The PDK used here is ASAP7 with modified .lib files: the timing, capacitance and power values were changed, while the .lef, .gds and wire RC files are unchanged. All results below are for the modified .lib, and differ from what the original PDK gives.

## config.mk

```make
export PLATFORM = asap7
export DESIGN_NAME = nes_poll_controller_flat
export DESIGN_NICKNAME = d
export VERILOG_FILES = /design/src/rtl/nes_poll_controller_if.sv /design/src/rtl/nes_poll_controller.sv /design/src/flat_wrapper.sv
export SDC_FILE = /design/constraint.sdc
export NUM_CORES = 1
export LEC_CHECK = 0
export BUFFER_PORTS_ARGS = -buffer_cell BUFx2_ASAP7_75t_R
export CAP_MARGIN = 20
export CORE_MARGIN = 0.75
export CORE_UTILIZATION = 55
export CORNER = TC
export DETAILED_ROUTE_END_ITERATION = 7
export PLACE_DENSITY = 0.73
export SLEW_MARGIN = 25
export SYNTH_ARGS = -nofsm -noshare
export SYNTH_HDL_FRONTEND = slang
export SYNTH_SLANG_ARGS = --single-unit
export TC_NLDM_LIB_FILES = /design/modified/asap7sc7p5t_AO_RVT_TT_nldm_211120.lib /design/modified/asap7sc7p5t_INVBUF_RVT_TT_nldm_220122.lib /design/modified/asap7sc7p5t_OA_RVT_TT_nldm_211120.lib /design/modified/asap7sc7p5t_SIMPLE_RVT_TT_nldm_211120.lib /design/modified/asap7sc7p5t_SEQ_RVT_TT_nldm_220123.lib
```

## constraint.sdc

```tcl
# times in ps, capacitances in fF
create_clock -name clk -period 840 [get_ports clk]
set_clock_uncertainty 15 [all_clocks]
set_input_delay 168 -clock clk [delete_from_list [all_inputs] [get_ports clk]]
set_output_delay 168 -clock clk [all_outputs]
set_load 0.5 [all_outputs]
```

## src/rtl/nes_poll_controller_if.sv

```systemverilog
// Bundle of controller pad and host-side signals for nes_poll_controller.
// pressEdge exists only when NES_PRESS_EDGE_EN is defined.
interface nes_poll_controller_if;
    logic       enable;
    logic       nesData;
    logic       nesLatch;
    logic       nesClk;
    logic [7:0] buttons;
    logic       valid;
`ifdef NES_PRESS_EDGE_EN
    logic [7:0] pressEdge;

    modport master (input enable, nesData, output nesLatch, nesClk, buttons, valid, pressEdge);
    modport slave  (output enable, nesData, input nesLatch, nesClk, buttons, valid, pressEdge);
`else
    modport master (input enable, nesData, output nesLatch, nesClk, buttons, valid);
    modport slave  (output enable, nesData, input nesLatch, nesClk, buttons, valid);
`endif
endinterface

```

## src/rtl/nes_poll_controller.sv

```systemverilog
// Periodic NES gamepad poller: latch, 8 shift clocks, publish one button byte per frame.
// Optional NES_PRESS_EDGE_EN adds pressEdge (newly pressed buttons, valid-cycle only).
module nes_poll_controller #(
    parameter int HALF_CYCLES = 300,
    parameter int POLL_CYCLES = 833333
) (
    input logic clk,
    input logic reset,
    nes_poll_controller_if.master bus
);
    localparam int PW = (POLL_CYCLES > 1) ? $clog2(POLL_CYCLES) : 1;
    localparam int HW = $clog2(2 * HALF_CYCLES);

    typedef enum logic [2:0] {WAIT, LATCH, CLK_LOW, CLK_HIGH, DONE} stateType;

    stateType        state, nextState;
    logic [PW-1:0]   pollCnt;
    logic [HW-1:0]   phaseCnt;
    logic [2:0]      bitIdx;
    logic [7:0]      shiftReg;
    logic [1:0]      dataSync;
    logic [7:0]      buttonsReg;
    logic            latchReg, clkReg, validReg;
    logic            tick, phaseLast;
    logic            latchNext, clkNext, validNext;
`ifdef NES_PRESS_EDGE_EN
    logic [7:0]      pressEdgeReg;
`endif

    assign tick      = (pollCnt == PW'(POLL_CYCLES - 1));
    assign phaseLast = (state == LATCH) ? (phaseCnt == HW'(2 * HALF_CYCLES - 1))
                                        : (phaseCnt == HW'(HALF_CYCLES - 1));

    always_ff @(posedge clk or posedge reset) begin
        if (reset) begin
            state      <= WAIT;
            pollCnt    <= '0;
            phaseCnt   <= '0;
            bitIdx     <= '0;
            shiftReg   <= '0;
            dataSync   <= 2'b11;
            buttonsReg <= '0;
            latchReg   <= 1'b0;
            clkReg     <= 1'b0;
            validReg   <= 1'b0;
`ifdef NES_PRESS_EDGE_EN
            pressEdgeReg <= '0;
`endif
        end else begin
            state    <= nextState;
            pollCnt  <= tick ? '0 : pollCnt + 1'b1;
            dataSync <= {dataSync[0], bus.nesData};

            if (state == WAIT || state == DONE || phaseLast)
                phaseCnt <= '0;
            else
                phaseCnt <= phaseCnt + 1'b1;

            if (state == LATCH)
                bitIdx <= '0;
            else if (state == CLK_HIGH && phaseLast)
                bitIdx <= bitIdx + 1'b1;

            // Sample at the end of the low phase, just before the pad shifts on the rising clock
            if (state == CLK_LOW && phaseLast)
                shiftReg[bitIdx] <= ~dataSync[1];

            if (validNext)
                buttonsReg <= shiftReg;
`ifdef NES_PRESS_EDGE_EN
            pressEdgeReg <= validNext ? (shiftReg & ~buttonsReg) : 8'h00;
`endif
            latchReg <= latchNext;
            clkReg   <= clkNext;
            validReg <= validNext;
        end
    end

    always_comb begin
        nextState = state;
        unique case (state)
            WAIT:     if (tick && bus.enable) nextState = LATCH;
            LATCH:    if (phaseLast) nextState = CLK_LOW;
            CLK_LOW:  if (phaseLast) nextState = CLK_HIGH;
            CLK_HIGH: if (phaseLast) nextState = (bitIdx == 3'd7) ? DONE : CLK_LOW;
            DONE:     nextState = WAIT;
            default:  nextState = WAIT;
        endcase
    end

    // Outputs are decoded from the next state so the registered pins line up with the state
    always_comb begin
        latchNext = (nextState == LATCH);
        clkNext   = (nextState == CLK_HIGH);
        validNext = (nextState == DONE);
    end

    assign bus.nesLatch = latchReg;
    assign bus.nesClk   = clkReg;
    assign bus.buttons  = buttonsReg;
    assign bus.valid    = validReg;
`ifdef NES_PRESS_EDGE_EN
    assign bus.pressEdge = pressEdgeReg;
`endif
endmodule

```

## src/flat_wrapper.sv

```systemverilog
// flat-port wrapper written by rule: the top's interface ports become plain ports
module nes_poll_controller_flat 
#(
    parameter int HALF_CYCLES = 300,
    parameter int POLL_CYCLES = 833333
)
  (clk, reset, bus_enable, bus_nesData, bus_nesLatch, bus_nesClk, bus_buttons, bus_valid);
  nes_poll_controller_if bus_i ();
  input logic clk;
  input logic reset;
  input wire logic [$bits(bus_i.enable)-1:0] bus_enable;
  input wire logic [$bits(bus_i.nesData)-1:0] bus_nesData;
  output wire logic [$bits(bus_i.nesLatch)-1:0] bus_nesLatch;
  output wire logic [$bits(bus_i.nesClk)-1:0] bus_nesClk;
  output wire logic [$bits(bus_i.buttons)-1:0] bus_buttons;
  output wire logic [$bits(bus_i.valid)-1:0] bus_valid;
  assign bus_i.enable = bus_enable;
  assign bus_i.nesData = bus_nesData;
  assign bus_nesLatch = bus_i.nesLatch;
  assign bus_nesClk = bus_i.nesClk;
  assign bus_buttons = bus_i.buttons;
  assign bus_valid = bus_i.valid;
  nes_poll_controller #(.HALF_CYCLES(HALF_CYCLES), .POLL_CYCLES(POLL_CYCLES)) u_core (.clk(clk), .reset(reset), .bus(bus_i));
endmodule
```

## asap7_excerpts/config.mk

```make
# From asap7/config.mk (excerpt)
# The design's config.mk overrides what is set with ?=.
export DONT_USE_CELLS          = *x1p*_ASAP7* *xp*_ASAP7*
export DONT_USE_CELLS          += SDF* ICG*
export IO_PLACER_H             ?= M4
export IO_PLACER_V             ?= M5
export PLACE_DENSITY ?= 0.60
export MIN_ROUTING_LAYER       ?= M2
export MIN_CLK_ROUTING_LAYER   ?= M4
export MAX_ROUTING_LAYER       ?= M7
```

## asap7_excerpts/tech.lef

```lef
# From asap7/lef/asap7_tech_1x_201209.lef (excerpt)
LAYER M1
  TYPE ROUTING ;
  DIRECTION VERTICAL ;
  PITCH 0.036 ;
  WIDTH 0.018 ;
END M1
LAYER M2
  TYPE ROUTING ;
  DIRECTION HORIZONTAL ;
  WIDTH 0.018 ;
  PITCH 0.045 0.036 ;
END M2
LAYER M3
  TYPE ROUTING ;
  DIRECTION VERTICAL ;
  PITCH 0.036 ;
  WIDTH 0.018 ;
END M3
LAYER M4
  TYPE ROUTING ;
  DIRECTION HORIZONTAL ;
  PITCH 0.048 ;
  WIDTH 0.024 ;
END M4
LAYER M5
  TYPE ROUTING ;
  DIRECTION VERTICAL ;
  PITCH 0.048 ;
  WIDTH 0.024 ;
END M5
LAYER M6
  TYPE ROUTING ;
  DIRECTION HORIZONTAL ;
  PITCH 0.064 ;
  WIDTH 0.032 ;
END M6
LAYER M7
  TYPE ROUTING ;
  DIRECTION VERTICAL ;
  PITCH 0.064 ;
  WIDTH 0.032 ;
  TYPE ROUTING ;
  DIRECTION VERTICAL ;
END M7
# From asap7/lef/asap7sc7p5t_28_R_1x_220121a.lef (excerpt)
SITE asap7sc7p5t
  CLASS CORE ;
  SIZE 0.054 BY 0.270 ;
END asap7sc7p5t
```

## asap7_excerpts/setRC.tcl

```tcl
# From asap7/setRC.tcl (excerpt)
# kohm/um and fF/um, for estimates until the routed wires are extracted.
set_layer_rc -layer M2 -resistance 4.62311E-02 -capacitance 1.84542E-01
set_layer_rc -layer M3 -resistance 3.63251E-02 -capacitance 1.53955E-01
set_layer_rc -layer M4 -resistance 2.03083E-02 -capacitance 1.89434E-01
set_layer_rc -layer M5 -resistance 1.93005E-02 -capacitance 1.71593E-01
set_layer_rc -layer M6 -resistance 1.18619E-02 -capacitance 1.76146E-01
set_layer_rc -layer M7 -resistance 1.25311E-02 -capacitance 1.47030E-01
set_wire_rc -signal -resistance 3.23151E-02 -capacitance 1.73323E-01
set_wire_rc -clock -resistance 5.13971E-02 -capacitance 1.44549E-01
```

## asap7_excerpts/modified/cells.lib

```liberty
/* modified .lib (not the original values) */
/* Excerpt of the modified library that the flow read. Cells: for some kinds of gate, the type with
   the most instances after synthesis of the first run. It also covers part of the worst setup path
   after layout of the first run. Delay tables are given for some arcs of that path, cut to the rows
   and columns near its slews and loads. Of an arc's conditions, only those that set its delay on
   the path are kept. Further tables are examples, with their first few index points only. All files
   have the units and conditions of the first. Everything else is left out. */
/* /design/modified/asap7sc7p5t_AO_RVT_TT_nldm_211120.lib (modified) */
library (asap7sc7p5t_AO_RVT_TT_nldm_211120) {
  delay_model : table_lookup;
  capacitive_load_unit (1,ff);
  leakage_power_unit : "1pW";
  time_unit : "1ps";
  voltage_unit : "1V";
  input_threshold_pct_fall : 50;
  input_threshold_pct_rise : 50;
  nom_voltage : 0.7;
  output_threshold_pct_fall : 50;
  output_threshold_pct_rise : 50;
  slew_lower_threshold_pct_fall : 10;
  slew_lower_threshold_pct_rise : 10;
  slew_upper_threshold_pct_fall : 90;
  slew_upper_threshold_pct_rise : 90;
  lu_table_template (delay_template_7x7_x1) {
    variable_1 : input_net_transition;
    variable_2 : total_output_net_capacitance;
  }
  cell (AOI21x1_ASAP7_75t_R) {
    area : 0.11664;
    leakage_power () {
      value : 76.1754;
    }
    pin (Y) {
      direction : output;
      function : "(!A1 * !B) + (!A2 * !B)";
      timing () {
        related_pin : "A1";
        timing_sense : negative_unate;
        timing_type : combinational;
        cell_rise (delay_template_7x7_x1) {
          index_1 ("5, 10, 20");
          index_2 ("0.36, 0.72, 1.44");
          values ( \
            "13.6518, 16.2049, 21.1106", \
            "15.7356, 18.2645, 23.1995", \
            "18.8448, 21.8891, 27.3732" \
          );
        }
      }
    }
    pin (A1) {
      direction : input;
      capacitance : 1.2349;
    }
    pin (A2) {
      direction : input;
      capacitance : 1.06925;
    }
    pin (B) {
      direction : input;
      capacitance : 1.25915;
    }
  }
}
/* /design/modified/asap7sc7p5t_INVBUF_RVT_TT_nldm_220122.lib (modified) */
library (asap7sc7p5t_INVBUF_RVT_TT_nldm_211120) {
  lu_table_template (delay_template_7x7_x1) {
    variable_1 : input_net_transition;
    variable_2 : total_output_net_capacitance;
  }
  cell (BUFx2_ASAP7_75t_R) {
    area : 0.0729;
    leakage_power () {
      value : 109.141;
    }
    pin (Y) {
      direction : output;
      function : "A";
      timing () {
        related_pin : "A";
        timing_sense : positive_unate;
        timing_type : combinational;
        cell_rise (delay_template_7x7_x1) {
          index_1 ("5, 10, 20");
          index_2 ("1.44, 2.88");
          values ( \
            "34.621, 41.3993", \
            "38.2552, 44.8911", \
            "44.8596, 51.5403" \
          );
        }
      }
    }
    pin (A) {
      direction : input;
      capacitance : 0.646478;
    }
  }
  cell (INVx1_ASAP7_75t_R) {
    area : 0.04374;
    leakage_power () {
      value : 27.1142;
    }
    pin (Y) {
      direction : output;
      function : "!A";
      timing () {
        related_pin : "A";
        timing_sense : negative_unate;
        timing_type : combinational;
        cell_rise (delay_template_7x7_x1) {
          index_1 ("5, 10");
          index_2 ("0.72, 1.44");
          values ( \
            "13.2617, 18.8952", \
            "16.7028, 22.3025" \
          );
        }
      }
    }
    pin (A) {
      direction : input;
      capacitance : 0.706718;
    }
  }
}
/* /design/modified/asap7sc7p5t_OA_RVT_TT_nldm_211120.lib (modified) */
library (asap7sc7p5t_OA_RVT_TT_nldm_211120) {
  lu_table_template (delay_template_7x7_x1) {
    variable_1 : input_net_transition;
    variable_2 : total_output_net_capacitance;
  }
  cell (OAI21x1_ASAP7_75t_R) {
    area : 0.11664;
    leakage_power () {
      value : 71.4434;
    }
    pin (Y) {
      direction : output;
      function : "(!A1 * !A2) + (!B)";
      timing () {
        related_pin : "B";
        timing_sense : negative_unate;
        timing_type : combinational;
        when : "(!A1 * A2)";
        cell_rise (delay_template_7x7_x1) {
          index_1 ("20, 40");
          index_2 ("0.72, 1.44, 2.88");
          values ( \
            "20.4226, 24.9213, 32.2532", \
            "27.1669, 33.576, 43.6744" \
          );
        }
      }
    }
    pin (A1) {
      direction : input;
      capacitance : 1.16802;
    }
    pin (A2) {
      direction : input;
      capacitance : 1.00012;
    }
    pin (B) {
      direction : input;
      capacitance : 1.31322;
    }
  }
}
/* /design/modified/asap7sc7p5t_SIMPLE_RVT_TT_nldm_211120.lib (modified) */
library (asap7sc7p5t_SIMPLE_RVT_TT_nldm_211120) {
  lu_table_template (delay_template_7x7_x1) {
    variable_1 : input_net_transition;
    variable_2 : total_output_net_capacitance;
  }
  power_lut_template (power_template_7x7_x1) {
    variable_1 : input_transition_time;
    variable_2 : total_output_net_capacitance;
  }
  cell (AND3x1_ASAP7_75t_R) {
    area : 0.08748;
    leakage_power () {
      value : 75.57;
    }
    pin (Y) {
      direction : output;
      function : "(A * B * C)";
      timing () {
        related_pin : "A";
        timing_sense : positive_unate;
        timing_type : combinational;
        cell_rise (delay_template_7x7_x1) {
          index_1 ("5, 10, 20");
          index_2 ("0.72, 1.44, 2.88");
          values ( \
            "35.4832, 41.6107, 52.0898", \
            "37.5824, 43.7865, 54.1453", \
            "42.2255, 48.2512, 58.712" \
          );
        }
      }
      internal_power () {
        related_pin : "C";
        rise_power (power_template_7x7_x1) {
          index_1 ("5, 10, 20");
          index_2 ("0.72, 1.44");
          values ( \
            "0.0769198, 0.0802752", \
            "0.0743904, 0.077592", \
            "0.0706614, 0.0735662" \
          );
        }
      }
    }
    pin (A) {
      direction : input;
      capacitance : 0.648731;
    }
    pin (B) {
      direction : input;
      capacitance : 0.608317;
    }
    pin (C) {
      direction : input;
      capacitance : 0.607519;
    }
  }
  cell (NAND2x1_ASAP7_75t_R) {
    area : 0.08748;
    leakage_power () {
      value : 69.339;
    }
    pin (Y) {
      direction : output;
      function : "(!A) + (!B)";
      timing () {
        related_pin : "A";
        timing_sense : negative_unate;
        timing_type : combinational;
        cell_rise (delay_template_7x7_x1) {
          index_1 ("5, 10");
          index_2 ("0.72, 1.44");
          values ( \
            "12.0374, 15.4759", \
            "14.0273, 17.5786" \
          );
        }
      }
    }
    pin (A) {
      direction : input;
      capacitance : 1.22783;
    }
    pin (B) {
      direction : input;
      capacitance : 1.22801;
    }
  }
  cell (NOR2x1_ASAP7_75t_R) {
    area : 0.08748;
    leakage_power () {
      value : 62.3677;
    }
    pin (Y) {
      direction : output;
      function : "(!A * !B)";
      timing () {
        related_pin : "A";
        timing_sense : negative_unate;
        timing_type : combinational;
        cell_rise (delay_template_7x7_x1) {
          index_1 ("5, 10, 20");
          index_2 ("0.72, 1.44, 2.88");
          values ( \
            "18.6123, 24.2387, 35.3229", \
            "21.6276, 27.2985, 38.4403", \
            "26.4151, 32.7253, 43.9269" \
          );
        }
      }
    }
    pin (A) {
      direction : input;
      capacitance : 1.0314;
    }
    pin (B) {
      direction : input;
      capacitance : 1.0477;
    }
  }
  cell (OR2x2_ASAP7_75t_R) {
    area : 0.08748;
    pin (Y) {
      direction : output;
      function : "(A) + (B)";
      timing () {
        related_pin : "B";
        timing_sense : positive_unate;
        timing_type : combinational;
        cell_fall (delay_template_7x7_x1) {
          index_1 ("20, 40, 80");
          index_2 ("1.44, 2.88");
          values ( \
            "51.3648, 57.8027", \
            "62.5403, 69.0748", \
            "78.3114, 85.1377" \
          );
        }
      }
    }
    pin (A) {
      direction : input;
      capacitance : 0.658732;
    }
    pin (B) {
      direction : input;
      capacitance : 0.676993;
    }
  }
  cell (OR3x1_ASAP7_75t_R) {
    area : 0.08748;
    leakage_power () {
      value : 67.1748;
    }
    pin (Y) {
      direction : output;
      function : "(A) + (B) + (C)";
      internal_power () {
        related_pin : "C";
        rise_power (power_template_7x7_x1) {
          index_1 ("5, 10");
          index_2 ("0.72, 1.44, 2.88");
          values ( \
            "0.0531291, 0.055352, 0.0572699", \
            "0.0511702, 0.0533518, 0.0556177" \
          );
        }
      }
    }
    pin (A) {
      direction : input;
      capacitance : 0.768962;
    }
    pin (B) {
      direction : input;
      capacitance : 0.718981;
    }
    pin (C) {
      direction : input;
      capacitance : 0.719352;
    }
  }
  cell (OR3x2_ASAP7_75t_R) {
    area : 0.10206;
    pin (Y) {
      direction : output;
      function : "(A) + (B) + (C)";
      timing () {
        related_pin : "B";
        timing_sense : positive_unate;
        timing_type : combinational;
        cell_fall (delay_template_7x7_x1) {
          index_1 ("40, 80");
          index_2 ("1.44, 2.88, 5.76");
          values ( \
            "80.245, 87.9718, 100.42", \
            "95.4369, 103.563, 116.391" \
          );
        }
      }
    }
    pin (A) {
      direction : input;
      capacitance : 0.768898;
    }
    pin (B) {
      direction : input;
      capacitance : 0.716446;
    }
    pin (C) {
      direction : input;
      capacitance : 0.754611;
    }
  }
  cell (OR4x1_ASAP7_75t_R) {
    area : 0.10206;
    pin (Y) {
      direction : output;
      function : "(A) + (B) + (C) + (D)";
      timing () {
        related_pin : "D";
        timing_sense : positive_unate;
        timing_type : combinational;
        cell_fall (delay_template_7x7_x1) {
          index_1 ("20, 40, 80");
          index_2 ("1.44, 2.88, 5.76");
          values ( \
            "82.0208, 94.4236, 115.189", \
            "88.4134, 100.753, 121.512", \
            "97.8587, 110.688, 131.786" \
          );
        }
      }
    }
    pin (A) {
      direction : input;
      capacitance : 0.775028;
    }
    pin (B) {
      direction : input;
      capacitance : 0.717411;
    }
    pin (C) {
      direction : input;
      capacitance : 0.71211;
    }
    pin (D) {
      direction : input;
      capacitance : 0.737402;
    }
  }
  cell (OR4x2_ASAP7_75t_R) {
    area : 0.11664;
    pin (Y) {
      direction : output;
      function : "(A) + (B) + (C) + (D)";
      timing () {
        related_pin : "D";
        timing_sense : positive_unate;
        timing_type : combinational;
        cell_fall (delay_template_7x7_x1) {
          index_1 ("80, 160");
          index_2 ("1.44, 2.88, 5.76");
          values ( \
            "107.725, 116.755, 130.903", \
            "122.709, 132.088, 146.77" \
          );
        }
      }
    }
    pin (A) {
      direction : input;
      capacitance : 0.772528;
    }
    pin (B) {
      direction : input;
      capacitance : 0.71705;
    }
    pin (C) {
      direction : input;
      capacitance : 0.712821;
    }
    pin (D) {
      direction : input;
      capacitance : 0.735459;
    }
  }
  cell (TIEHIx1_ASAP7_75t_R) {
    area : 0.04374;
    leakage_power () {
      value : 0.587478;
    }
    pin (H) {
      direction : output;
      function : "1";
    }
  }
  cell (XOR2x2_ASAP7_75t_R) {
    area : 0.16038;
    leakage_power () {
      value : 217.758;
    }
    pin (Y) {
      direction : output;
      function : "(A * !B) + (!A * B)";
      timing () {
        related_pin : "A";
        timing_sense : positive_unate;
        timing_type : combinational;
        when : "!B";
        cell_rise (delay_template_7x7_x1) {
          index_1 ("5, 10");
          index_2 ("1.44, 2.88, 5.76");
          values ( \
            "43.6749, 51.082, 63.7765", \
            "45.9621, 53.3641, 66.0584" \
          );
        }
      }
    }
    pin (A) {
      direction : input;
      capacitance : 1.22471;
    }
    pin (B) {
      direction : input;
      capacitance : 1.2928;
    }
  }
}
/* /design/modified/asap7sc7p5t_SEQ_RVT_TT_nldm_220123.lib (modified) */
library (asap7sc7p5t_SEQ_RVT_TT_nldm_220123) {
  lu_table_template (delay_template_7x7) {
    variable_1 : input_net_transition;
    variable_2 : total_output_net_capacitance;
  }
  power_lut_template (passive_power_template_7x1) {
    variable_1 : input_transition_time;
  }
  cell (DFFASRHQNx1_ASAP7_75t_R) {
    area : 0.37908;
    leakage_power () {
      value : 167.362;
    }
    pin (QN) {
      direction : output;
      function : "IQN";
      timing () {
        related_pin : "CLK";
        timing_sense : non_unate;
        timing_type : rising_edge;
        cell_fall (delay_template_7x7) {
          index_1 ("80, 160");
          index_2 ("2.88, 5.76, 11.52");
          values ( \
            "176.699, 204.249, 248.612", \
            "199.679, 227.23, 271.555" \
          );
        }
      }
    }
    pin (CLK) {
      direction : input;
      capacitance : 0.476786;
      internal_power () {
        when : "(!D * !RESETN * !SETN * !QN)";
        rise_power (passive_power_template_7x1) {
          index_1 ("5, 10");
          values ( \
            "0.141517, 0.139977" \
          );
        }
      }
    }
    pin (D) {
      direction : input;
      capacitance : 0.578529;
    }
    pin (RESETN) {
      direction : input;
      capacitance : 0.761984;
    }
    pin (SETN) {
      direction : input;
      capacitance : 1.11183;
    }
    ff (IQN,IQNN) {
      clear : "!SETN";
      clocked_on : "CLK";
      next_state : "!D";
      preset : "!RESETN";
    }
  }
}
```

(results with the modified .lib)
After elaboration in Yosys (flattened, before gate mapping)
Cells that the tools add are included.
{"block": "classes", "n_addsub": 3, "multipliers": 0, "n_div": 0, "order_cmp": 2, "n_eq_ne": 11, "n_shift": 0, "n_mux": 14, "bitwise": 1, "n_reduce_logical": 8}
{"op": "3-bit 2-to-1 mux", "count": 7}
{"op": "20-bit by 1-bit adder with 20-bit output, second input constant", "count": 1}
{"op": "20-bit equality test, second input constant", "count": 1}
{"op": "20-bit 2-to-1 mux", "count": 1}
{"op": "3-bit case mux with 4 select lines", "count": 1}
{"op": "10-bit by 1-bit adder with 10-bit output, second input constant", "count": 1}
{"op": "10-bit equality test, second input constant", "count": 1}
{"op": "10-bit by 9-bit equality test with 1-bit output, second input constant", "count": 1}
{"op": "10-bit 2-to-1 mux", "count": 1}
{"op": "3-bit by 2-bit equality test with 1-bit output, second input constant", "count": 3}
{"op": "3-bit equality test, second input constant", "count": 3}
{"op": "8-bit bitwise mux", "count": 1}
{"op": "3-bit by 1-bit equality test with 1-bit output, second input constant", "count": 2}
{"op": "1-bit logical AND", "count": 4}
{"op": "3-bit by 4-bit less-than comparator with 1-bit output, second input constant", "count": 1}
{"op": "3-bit by 1-bit adder with 3-bit output, second input constant", "count": 1}
{"op": "1-bit demux with 3-bit select", "count": 1}
{"op": "3-bit by 1-bit greater-or-equal comparator with 1-bit output, second input constant", "count": 1}
{"op": "3-bit zero test", "count": 1}
{"op": "1-bit logical OR", "count": 2}
{"op": "1-bit 2-to-1 mux", "count": 2}
{"op": "2-bit nonzero test", "count": 1}
{"op": "1-bit inverter", "count": 1}
{"block": "word_totals", "ff_bits": 57, "latch_bits": 0, "mem_bits_rw": 0, "mem_bits_ro": 0, "in_bits": 4, "out_inout_bits": 11, "wordCells": 49, "mem_count": 0}

Longest topological paths before layout
Gate-level depths: netlist of the first run.
{"block": "depth", "ltp_word": 5, "ltp_mapped": 7, "ltp_nobuf": 6}

Worst setup path after synthesis of the first run
No wires, ideal clock.
{"block": "synth_timing", "path_type": "reg2reg", "startpoint": "reg u_core.pollCnt[0]", "endpoint": "reg u_core.pollCnt[19]", "setup_ps": 53.4, "t_arrival_ps": 679.9, "required_ps": 771.6, "slack_ps": 91.7, "stages_incl_launch_ff": 7, "n_path_buf": 0, "period_less_slack_ps": 748.3, "cell_sequence": "DFFASRHQNx1 > OR4x2 > OR3x2 > OR3x1 > OR4x1 > OR2x2 > OAI21x1"}
{"block": "synth_between", "elab_chain_cells": 2, "word_cells_on_any_way": 3}
{"element": "start: declaration", "line": "nes_poll_controller.sv:17", "rtl": "logic [PW-1:0] pollCnt;"}
{"element": "start signal: assignment", "line": "nes_poll_controller.sv:51", "rtl": "pollCnt <= tick ? '0 : pollCnt + 1'b1;"}
{"element": "20-bit by 1-bit adder with 20-bit output / 20-bit equality test (equally long branches)", "line": "nes_poll_controller.sv:51, nes_poll_controller.sv:30"}
{"element": "20-bit 2-to-1 mux *", "line": "nes_poll_controller.sv:51"}
Every way passes the cells marked *; elsewhere a longest branch is shown, timed or not.
A chain may end at the register's enable or synchronous reset.

Worst setup path in the final report of the first run
{"block": "layout_timing", "startpoint": "reg u_core.pollCnt[3]", "endpoint": "reg u_core.pollCnt[19]"}
Same word-level chain as after synthesis.

Cells and area after synthesis of the first run, for the excerpt's cell types
{"cell_type": "DFFASRHQNx1", "count": 56, "total_area_um2": 21.228}
{"cell_type": "INVx1", "count": 34, "total_area_um2": 1.487}
{"cell_type": "OR3x1", "count": 29, "total_area_um2": 2.537}
{"cell_type": "AND3x1", "count": 21, "total_area_um2": 1.837}
{"cell_type": "OAI21x1", "count": 14, "total_area_um2": 1.633}
{"cell_type": "OR4x1", "count": 13, "total_area_um2": 1.327}
{"cell_type": "NAND2x1", "count": 12, "total_area_um2": 1.050}
{"cell_type": "XOR2x2", "count": 8, "total_area_um2": 1.283}
{"cell_type": "NOR2x1", "count": 7, "total_area_um2": 0.612}
{"cell_type": "AOI21x1", "count": 6, "total_area_um2": 0.700}
{"cell_type": "BUFx2", "count": 6, "total_area_um2": 0.437}
{"cell_type": "OR2x2", "count": 5, "total_area_um2": 0.437}
{"cell_type": "OR4x2", "count": 2, "total_area_um2": 0.233}
{"cell_type": "OR3x2", "count": 1, "total_area_um2": 0.102}
{"cell_type": "TIEHIx1", "count": 1, "total_area_um2": 0.044}
{"cell_type": "types not in the excerpt (14)", "count": 55, "total_area_um2": 5.949}
{"cell_type": "total", "count": 270, "total_area_um2": 40.897}

Worst setup path after layout of the first run, arc by arc
With extracted wires. A load is pins plus wire; the timer also models wire resistance, so a delay can differ from the table's value at that load.
{"block": "layout_path_start", "path_type": "reg2reg", "launch_clk_at_ps": 135.2}
{"cell_type": "DFFASRHQNx1", "arc": "CLK -> QN", "edge_in_out": "rise -> fall", "input_wire_delay_ps": 0.0, "in_slew_ps": 102.9, "fanout": 3, "output_load_fF": 3.41, "arc_delay_ps": 188.1, "t_out_ps": 323.3}
{"cell_type": "OR4x2", "arc": "D -> Y", "edge_in_out": "fall -> fall", "input_wire_delay_ps": 0.6, "in_slew_ps": 87.2, "fanout": 5, "output_load_fF": 5.31, "arc_delay_ps": 129.8, "t_out_ps": 453.8}
{"cell_type": "OR3x2", "arc": "B -> Y", "edge_in_out": "fall -> fall", "input_wire_delay_ps": 0.6, "in_slew_ps": 62.0, "fanout": 5, "output_load_fF": 5.29, "arc_delay_ps": 106.8, "t_out_ps": 561.1}
{"cell_type": "OR3x1", "arc": "C -> Y", "edge_in_out": "fall -> fall", "input_wire_delay_ps": 0.8, "in_slew_ps": 56.6, "fanout": 5, "output_load_fF": 4.86, "arc_delay_ps": 101.1, "t_out_ps": 663.0}
{"cell_type": "OR4x1", "arc": "D -> Y", "edge_in_out": "fall -> fall", "input_wire_delay_ps": 0.4, "in_slew_ps": 79.8, "fanout": 2, "output_load_fF": 2.09, "arc_delay_ps": 103.5, "t_out_ps": 766.9}
{"cell_type": "OR2x2", "arc": "B -> Y", "edge_in_out": "fall -> fall", "input_wire_delay_ps": 0.1, "in_slew_ps": 48.6, "fanout": 1, "output_load_fF": 1.47, "arc_delay_ps": 66.0, "t_out_ps": 833.0}
{"cell_type": "OAI21x1", "arc": "B -> Y", "edge_in_out": "fall -> rise", "input_wire_delay_ps": 0.1, "in_slew_ps": 23.1, "fanout": 1, "output_load_fF": 0.66, "arc_delay_ps": 21.1, "t_out_ps": 854.2}
{"block": "layout_capture", "t_arrival_ps": 854.3, "required_ps": 920.3, "slack_ps": 66.0}

(results with the modified .lib)
==> reports/summary.txt, run 1 <==
Drt wl/cell -> 1.535 um
Final setup fails -> 0
R2R Path Start -> u_core.pollCnt[3]$_DFF_PP0_
Port bufs -> 14
WHS Endpoint -> u_core.dataSync[0]$_DFF_PP1_
Outcome -> complete, no violations
Worst-path clk slew -> 103 ps
Sequential power share -> 0.353
CTS root buf -> BUFx2
Die area -> 102.5 um2
Cell count of the worst hold path -> 2
Nets -> 352
Reg2reg path depth -> 6
R2R setup slack -> 66 ps
Worst Setup SP -> u_core.pollCnt[3]$_DFF_PP0_
NetSw -> 29.92 uW
Worst ir drop on vdd -> 0.0007062 V
RSZ-0062 raised after global routing -> no
DR WL M4 -> 53 um
Iter 0 DRT Violations -> 57
Fillers -> 411
First-pass GRT wire length -> 1093 um
WL final -> 631 um
Routability cong. -> 0.5469
Cell variety after synth -> 29
Crit path capture type -> flip-flop
Crit-path cells -> OR4x2 -> OR3x2 -> OR3x1 -> OR4x1 -> OR2x2 -> OAI21x1
Power Internal -> 37.32 uW
Vias in the first global route -> 2454
Worst path required time -> 920 ps
HPWL Detailed -> 487.1 um
Initial core utilization -> 0.5691
M2 Wirelength -> 236 um
Diode count -> 0
Row cnt -> 31
Routed vias/inst -> 6.582
Synth top area cells -> DFFASRHQNx1, OR3x1, AND3x1, OAI21x1, INVx1
Final setup TNS -> 0 ps
CP max-delay cell -> DFFASRHQNx1
Post-route clock period utilization -> 0.9214
Share of cells above drive strength 1 -> 0.2464
Routed wl M3 -> 329 um
Worst Path Arrival -> 854 ps
Cell taking the most area after synthesis -> DFFASRHQNx1
Total Routing Usage GR -> 0.08241
Slowest stage delay, CP -> 188 ps
Clk pwr share -> 0.584
CTS tree -> done
Buf/Inv on CP -> 0
Final min period -> 774.0 ps
Yosys synthesis warning count -> 1
Synth Register Bits -> 56
Critical path type -> flip-flop to flip-flop
Fin cells -> 411
First-pass DRT Iterations -> 4
Dpl cells -> 401
Cell area after synthesis -> 40.90 um2
Core area -> 71.86 um2
Max clock buf depth -> 2
I/O Pins -> 15
Register area share after synthesis -> 0.5191
Post-Syn Instances -> 270
Chip width -> 10.12 um
Worst-path maximum fanout -> 5
Sink Count -> 56
Largest net degree at the start of global routing -> 22
PD cells -> 1414 nW/um2
Fin. Hold Viols -> 0
P&R area growth vs syn -> 16.29%
Reg2reg end -> u_core.pollCnt[19]$_DFF_PP0_
Antenna Nets Post-Route -> 0
Comb pwr share -> 0.063
Slew Viols, Final -> 0
CP top delay family -> simple AND/OR/NAND/NOR gates
Switching share of power -> 0.4448
Remaining Overflow, GRT -> 0
HP Class -> input pin to flip-flop
Leakage -> 23.40 nW
Rel. slew slack -> 0.2717
H-Tree Depth -> 2
Top-area cell type share of the netlist area -> 0.5191
Detailed-route DRC error count -> 0
Max-cap violations -> 0
Via count -> 2705
Post-cts sizing count -> 0
Hold_sp -> bus_nesData
Setup crit start kind -> flip-flop
Clk Latency, worst-skew pair -> 136 ps
F_max -> 1292 MHz
Least-Margin Pin Slew -> 233.0 ps
Utilization after layout -> 0.6618
Syn avg cell area -> 0.1515 um2
Die Y -> 10.12 um
CTS Buf Count -> 5
-- layer usage --
| metal | global-route usage | share of wire |
|---|---|---|
| M7 | 0 | 0 |
| M6 | 0 | 0 |
| M5 | 0.01863 | 0.019 |
| M4 | 0.01988 | 0.084 |
| M3 | 0.1720 | 0.52 |
| M2 | 0.1918 | 0.37 |
-- kinds of logic (layout without fill, tap and decap cells) --
logic type | after synthesis | count (layout) | share of synthesized area
flip-flops | 56 | 56 | 0.5191
AO/OA/AOI/OAI | 40 | 40 | 0.1080
buffers and inverters | 42 | 66 | 0.05062
XOR/XNOR | 13 | 13 | 0.05134
other | 1 | 56 | 0.001070
AND/OR/NAND/NOR | 118 | 118 | 0.2699
-- power groups by stage --
stage	clock network, mW	logic (mW)	registers, mW
3_3_place_gp	0	0.00378	0.0245
3_5_place_dp	0	0.00410	0.0245
6_report	0.0393	0.00425	0.0238
4_1_cts	0.0400	0.00421	0.0238
2_1_floorplan	0	0.00320	0.0245
5_1_grt	0.0419	0.00464	0.0238
-- cell usage after synthesis --
cell type and instances:
OAI21x1 14, AOI21x1 6, OR3x1 29, AND2x2 15
XOR2x2 8, OR2x6 2, BUFx3 1, INVx2 1
XOR2x1 1, XNOR2x2 4, AOI211x1 1, OR3x2 1
AO21x2 1, OR4x2 2, TIEHIx1 1, OA21x2 14
AO21x1 3, AND3x1 21, BUFx2 6, OA211x2 1
NOR2x1 7, AND5x1 5, INVx1 34, OR5x1 3
AND4x1 3, DFFASRHQNx1 56, OR4x1 13, OR2x2 5
NAND2x1 12
-- what timing repair did --
action	CTS	global route
setup buffers	0	0
hold endpoints to repair	13	0
hold buffers	2	0
-- final cells by class --
class / instances / area (um2) / area share
inverters: 35 / 1.575 / 0.03311
multi-input cells: 171 / 17.55 / 0.3691
clock inverters: 1 / 0.07290 / 0.001533
flip-flops and latches: 56 / 21.23 / 0.4464
well taps: 62 / 1.808 / 0.03801
tie cells: 56 / 2.449 / 0.05150
clock buffers: 7 / 0.9769 / 0.02054
repair buffers: 23 / 1.895 / 0.03985
-- stage by stage --
stage          power [mW]  cell area [um2]  worst slack (ps)  hold WS (ps)
3_3_place_gp      0.02831            46.07             103.8         90.46
4_1_cts           0.06794            47.56             69.56         23.13
6_report          0.06727            47.56             65.99         25.52
2_1_floorplan     0.02769            43.30             91.74         88.93
3_5_place_dp      0.02863            46.36             95.76         91.23
5_1_grt           0.07041            47.56             48.43         15.04
-- how the worst max path moves through the flow --
stage | end | slack [ps] | cells after the start
after global routing | u_core.bus.buttons[3]$_DFFE_PP0P_ | 48 | 6
after global placement | u_core.pollCnt[19]$_DFF_PP0_ | 104 | 6
after floorplan | u_core.pollCnt[19]$_DFF_PP0_ | 92 | 6
after CTS | u_core.bus.buttons[0]$_DFFE_PP0P_ | 70 | 6
final | u_core.pollCnt[19]$_DFF_PP0_ | 66 | 6
after detailed placement | u_core.pollCnt[19]$_DFF_PP0_ | 96 | 6
-- registers in the layout, summed over array words and instances, names as in the netlist --
register             count
u_core.pollCnt          20
u_core.state             3
u_core.dataSync          2
u_core.bus.nesClk        1
u_core.phaseCnt         10
u_core.bus.nesLatch      1
u_core.bitIdx            3
u_core.shiftReg          8
u_core.bus.buttons       8
-- cell usage in the layout (no fill, tap or decap), types with 2 or more instances in the layout --
master,n
DFFASRHQNx1,56
TIEHIx1,56
INVx1,33
OR3x1,29
AND3x1,21
BUFx2,21
AND2x2,15
OAI21x1,14
OA21x2,14
OR4x1,13
NAND2x1,12
XOR2x2,8
NOR2x1,7
AOI21x1,6
AND5x1,5
OR2x2,5
BUFx3,5
XNOR2x2,4
OR5x1,3
AND4x1,3
AO21x1,3
OR4x2,2
OR2x6,2
INVx3,2
BUFx6f,2
No activity file was read; power rests on OpenSTA's default activity.
==> run 2, diff against run 1 <==
- CORE_UTILIZATION: 55 -> 61
- PLACE_DENSITY: 0.73 -> 0.79
(results with the modified .lib)
==> run 2 against run 1 <==
Fmax fell by 0.52%. Count of clock-buffer cells in the layout fell by 2. Largest cell class unchanged. Register-to-register slack got worse by 4 ps. Die area fell by 8.4%. Core utilization rose by 5.1 points. Via count fell by 2.0%. Clock power fell by 16%. Highest routed layer unchanged.
==> reports/summary.txt, run 2 (same netlist as run 1, synthesis figures left out) <==
Sequential power share -> 0.389 (was 0.353)
WL final -> 621 um (was 631 um)
Row cnt -> 30 (was 31)
I/O Pins -> 15 (unchanged)
CP top delay family -> simple AND/OR/NAND/NOR gates (unchanged)
Core area -> 66.05 um2 (was 71.86 um2)
Outcome -> complete, no violations (unchanged)
Largest net degree at the start of global routing -> 22 (unchanged)
Final instance area -> 47.08 um2 (was 47.56 um2)
Vias in the first global route -> 2435 (was 2454)
Share of cells above drive strength 1 -> 0.2464 (unchanged)
Sink Count -> 56 (unchanged)
Slew Viols, Final -> 0 (unchanged)
F_max -> 1285 MHz (was 1292 MHz)
Worst ir drop on vdd -> 0.0006321 V (was 0.0007062 V)
HP Class -> input pin to flip-flop (unchanged)
Routability cong. -> 0.5607 (was 0.5469)
Leakage -> 22.76 nW (was 23.40 nW)
Slowest stage delay, CP -> 190 ps (was 188 ps)
Number of flip-flops in the largest register -> 20 (unchanged)
Via count -> 2652 (was 2705)
Port bufs -> 14 (unchanged)
Worst Path Arrival -> 859 ps (was 854 ps)
First-pass DRT Iterations -> 4 (unchanged)
Nets -> 352 (unchanged)
Drt wl/cell -> 1.518 um (was 1.535 um)
Cell Area, Placed -> 46.31 um2 (was 46.36 um2)
Remaining Overflow, GRT -> 0 (unchanged)
Iter 0 DRT Violations -> 55 (was 57)
RSZ-0062 raised after global routing -> no (unchanged)
CP max-delay cell -> DFFASRHQNx1 (unchanged)
Power Internal -> 29.97 uW (was 37.32 uW)
Routed vias/inst -> 6.484 (was 6.582)
Clk pwr share -> 0.541 (was 0.584)
Regs by FF count -> u_core.pollCnt x20, u_core.phaseCnt x10 (unchanged)
Switching share of power -> 0.5094 (was 0.4448)
Top reg by flops -> u_core.pollCnt (unchanged)
Commonest non-fill, non-tap cells in the layout -> DFFASRHQNx1, TIEHIx1, INVx1, OR3x1 (unchanged)
Comb pwr share -> 0.070 (was 0.063)
Setup crit start kind -> flip-flop (unchanged)
Least-Margin Pin Slew -> 230.1 ps (was 233.0 ps)
Fin. Hold Viols -> 0 (unchanged)
H-Tree Depth -> 2 (unchanged)
HPWL Detailed -> 473.1 um (was 487.1 um)
Setup Buffers After CTS -> 0 (unchanged)
First-pass GRT wire length -> 1048 um (was 1093 um)
Crit-path cells -> OR4x2 -> OR3x2 -> OR3x1 -> OR4x1 -> OR2x2 -> OAI21x1 (unchanged)
Chip width -> 9.688 um (was 10.12 um)
Post-route clock period utilization -> 0.9263 (was 0.9214)
NetSw -> 31.15 uW (was 29.92 uW)
Worst Setup SP -> u_core.pollCnt[3]$_DFF_PP0_ (unchanged)
Worst-path maximum fanout -> 5 (unchanged)
Die area -> 93.86 um2 (was 102.5 um2)
Critical path type -> flip-flop to flip-flop (unchanged)
PD cells -> 1299 nW/um2 (was 1414 nW/um2)
R2R Path Start -> u_core.pollCnt[3]$_DFF_PP0_ (unchanged)
Worst-path clk slew -> 112 ps (was 103 ps)
Buf/Inv on CP -> 0 (unchanged)
Fillers -> 356 (was 411)
Clk Latency, worst-skew pair -> 138 ps (was 136 ps)
Detailed-route DRC error count -> 0 (unchanged)
Crit path capture type -> flip-flop (unchanged)
Max clock buf depth -> 2 (unchanged)
Final setup fails -> 0 (unchanged)
Worst path required time -> 921 ps (was 920 ps)
Dpl cells -> 399 (was 401)
Die Y -> 9.688 um (was 10.12 um)
CTS tree -> done (unchanged)
Fin cells -> 409 (was 411)
Hold_sp -> bus_nesData (unchanged)
Final min period -> 778.1 ps (was 774.0 ps)
P&R area growth vs syn -> 15.12% (was 16.29%)
Antenna Nets Post-Route -> 0 (unchanged)
Rel. slew slack -> 0.2810 (was 0.2717)
Max-cap violations -> 0 (unchanged)
Total Routing Usage GR -> 0.08872 (was 0.08241)
CTS root buf -> BUFx2 (unchanged)
Diode count -> 0 (unchanged)
Initial core utilization -> 0.6192 (was 0.5691)
CTS Buf Count -> 5 (unchanged)
Final setup TNS -> 0 ps (unchanged)
run 2: cell types whose count changed in the layout (fill, tap and decap cells not counted):
cell,delta
BUFx8,-1
INVx5,+1
INVx4,+1
BUFx24,-1
run 2: repair_timing:
item / CTS / global route
gates resized for setup: 0 / 0
hold buffers: 2 / 0
endpoints found under the setup margin: 0 / 0
hold endpoints to repair: 13 / 0
run 2: cell type report:
cell class,count,area [um2],share of cell area
clock buffer,5,0.3645,0.007742
tap,60,1.750,0.03716
timing repair buffer,23,1.895,0.04026
clock inverter,3,0.2624,0.005574
multi-input combinational,171,17.55,0.3729
tie,56,2.449,0.05203
inverter,35,1.575,0.03345
sequential,56,21.23,0.4509
run 2: through the flow:
step / total power, mW / setup WS [ps] / utilization / hold slack [ps]
2_1_floorplan: 0.02769 / 91.74 / - / 88.93
3_3_place_gp: 0.02830 / 104.3 / 0.6967 / 89.59
3_5_place_dp: 0.02861 / 93.88 / 0.7011 / 90.79
4_1_cts: 0.06152 / 66.37 / 0.7128 / 17.39
5_1_grt: 0.06454 / 47.33 / 0.7128 / 10.35
6_report: 0.06115 / 61.93 / 0.7128 / 21.83
run 2: path summary, 6_finish.rpt:
| kind | endpoint | slack (ps) | cells past startpoint |
|---|---|---|---|
| worst min-delay path | u_core.dataSync[0]$_DFF_PP1_ | 22 | 2 |
| worst max register to register | u_core.pollCnt[19]$_DFF_PP0_ | 62 | 6 |
| max in group asynchronous | u_core.pollCnt[4]$_DFF_PP0_ | 455 | 6 |
| worst max-delay path | u_core.pollCnt[19]$_DFF_PP0_ | 62 | 6 |
| min in group asynchronous | u_core.pollCnt[1]$_DFF_PP0_ | 31 | 3 |
| worst min register to register | u_core.dataSync[1]$_DFF_PP1_ | 89 | 1 |
run 2: power groups by stage:
| stage | sequential, mW | combinational (mW) | clock [mW] |
|---|---|---|---|
| 6_report | 0.0238 | 0.00426 | 0.0331 |
| 5_1_grt | 0.0239 | 0.00464 | 0.0360 |
| 4_1_cts | 0.0238 | 0.00419 | 0.0335 |
| 3_5_place_dp | 0.0245 | 0.00408 | 0 |
| 3_3_place_gp | 0.0245 | 0.00378 | 0 |
| 2_1_floorplan | 0.0245 | 0.00320 | 0 |
run 2: routing by layer:
metal	routed length, um	up-vias	GRT usage
M1	-	1017	-
M2	230	1498	0.2001
M3	336	125	0.1955
M4	45	12	0.01758
M5	8	0	0.01741
M6	0	0	0
M7	0	-	0
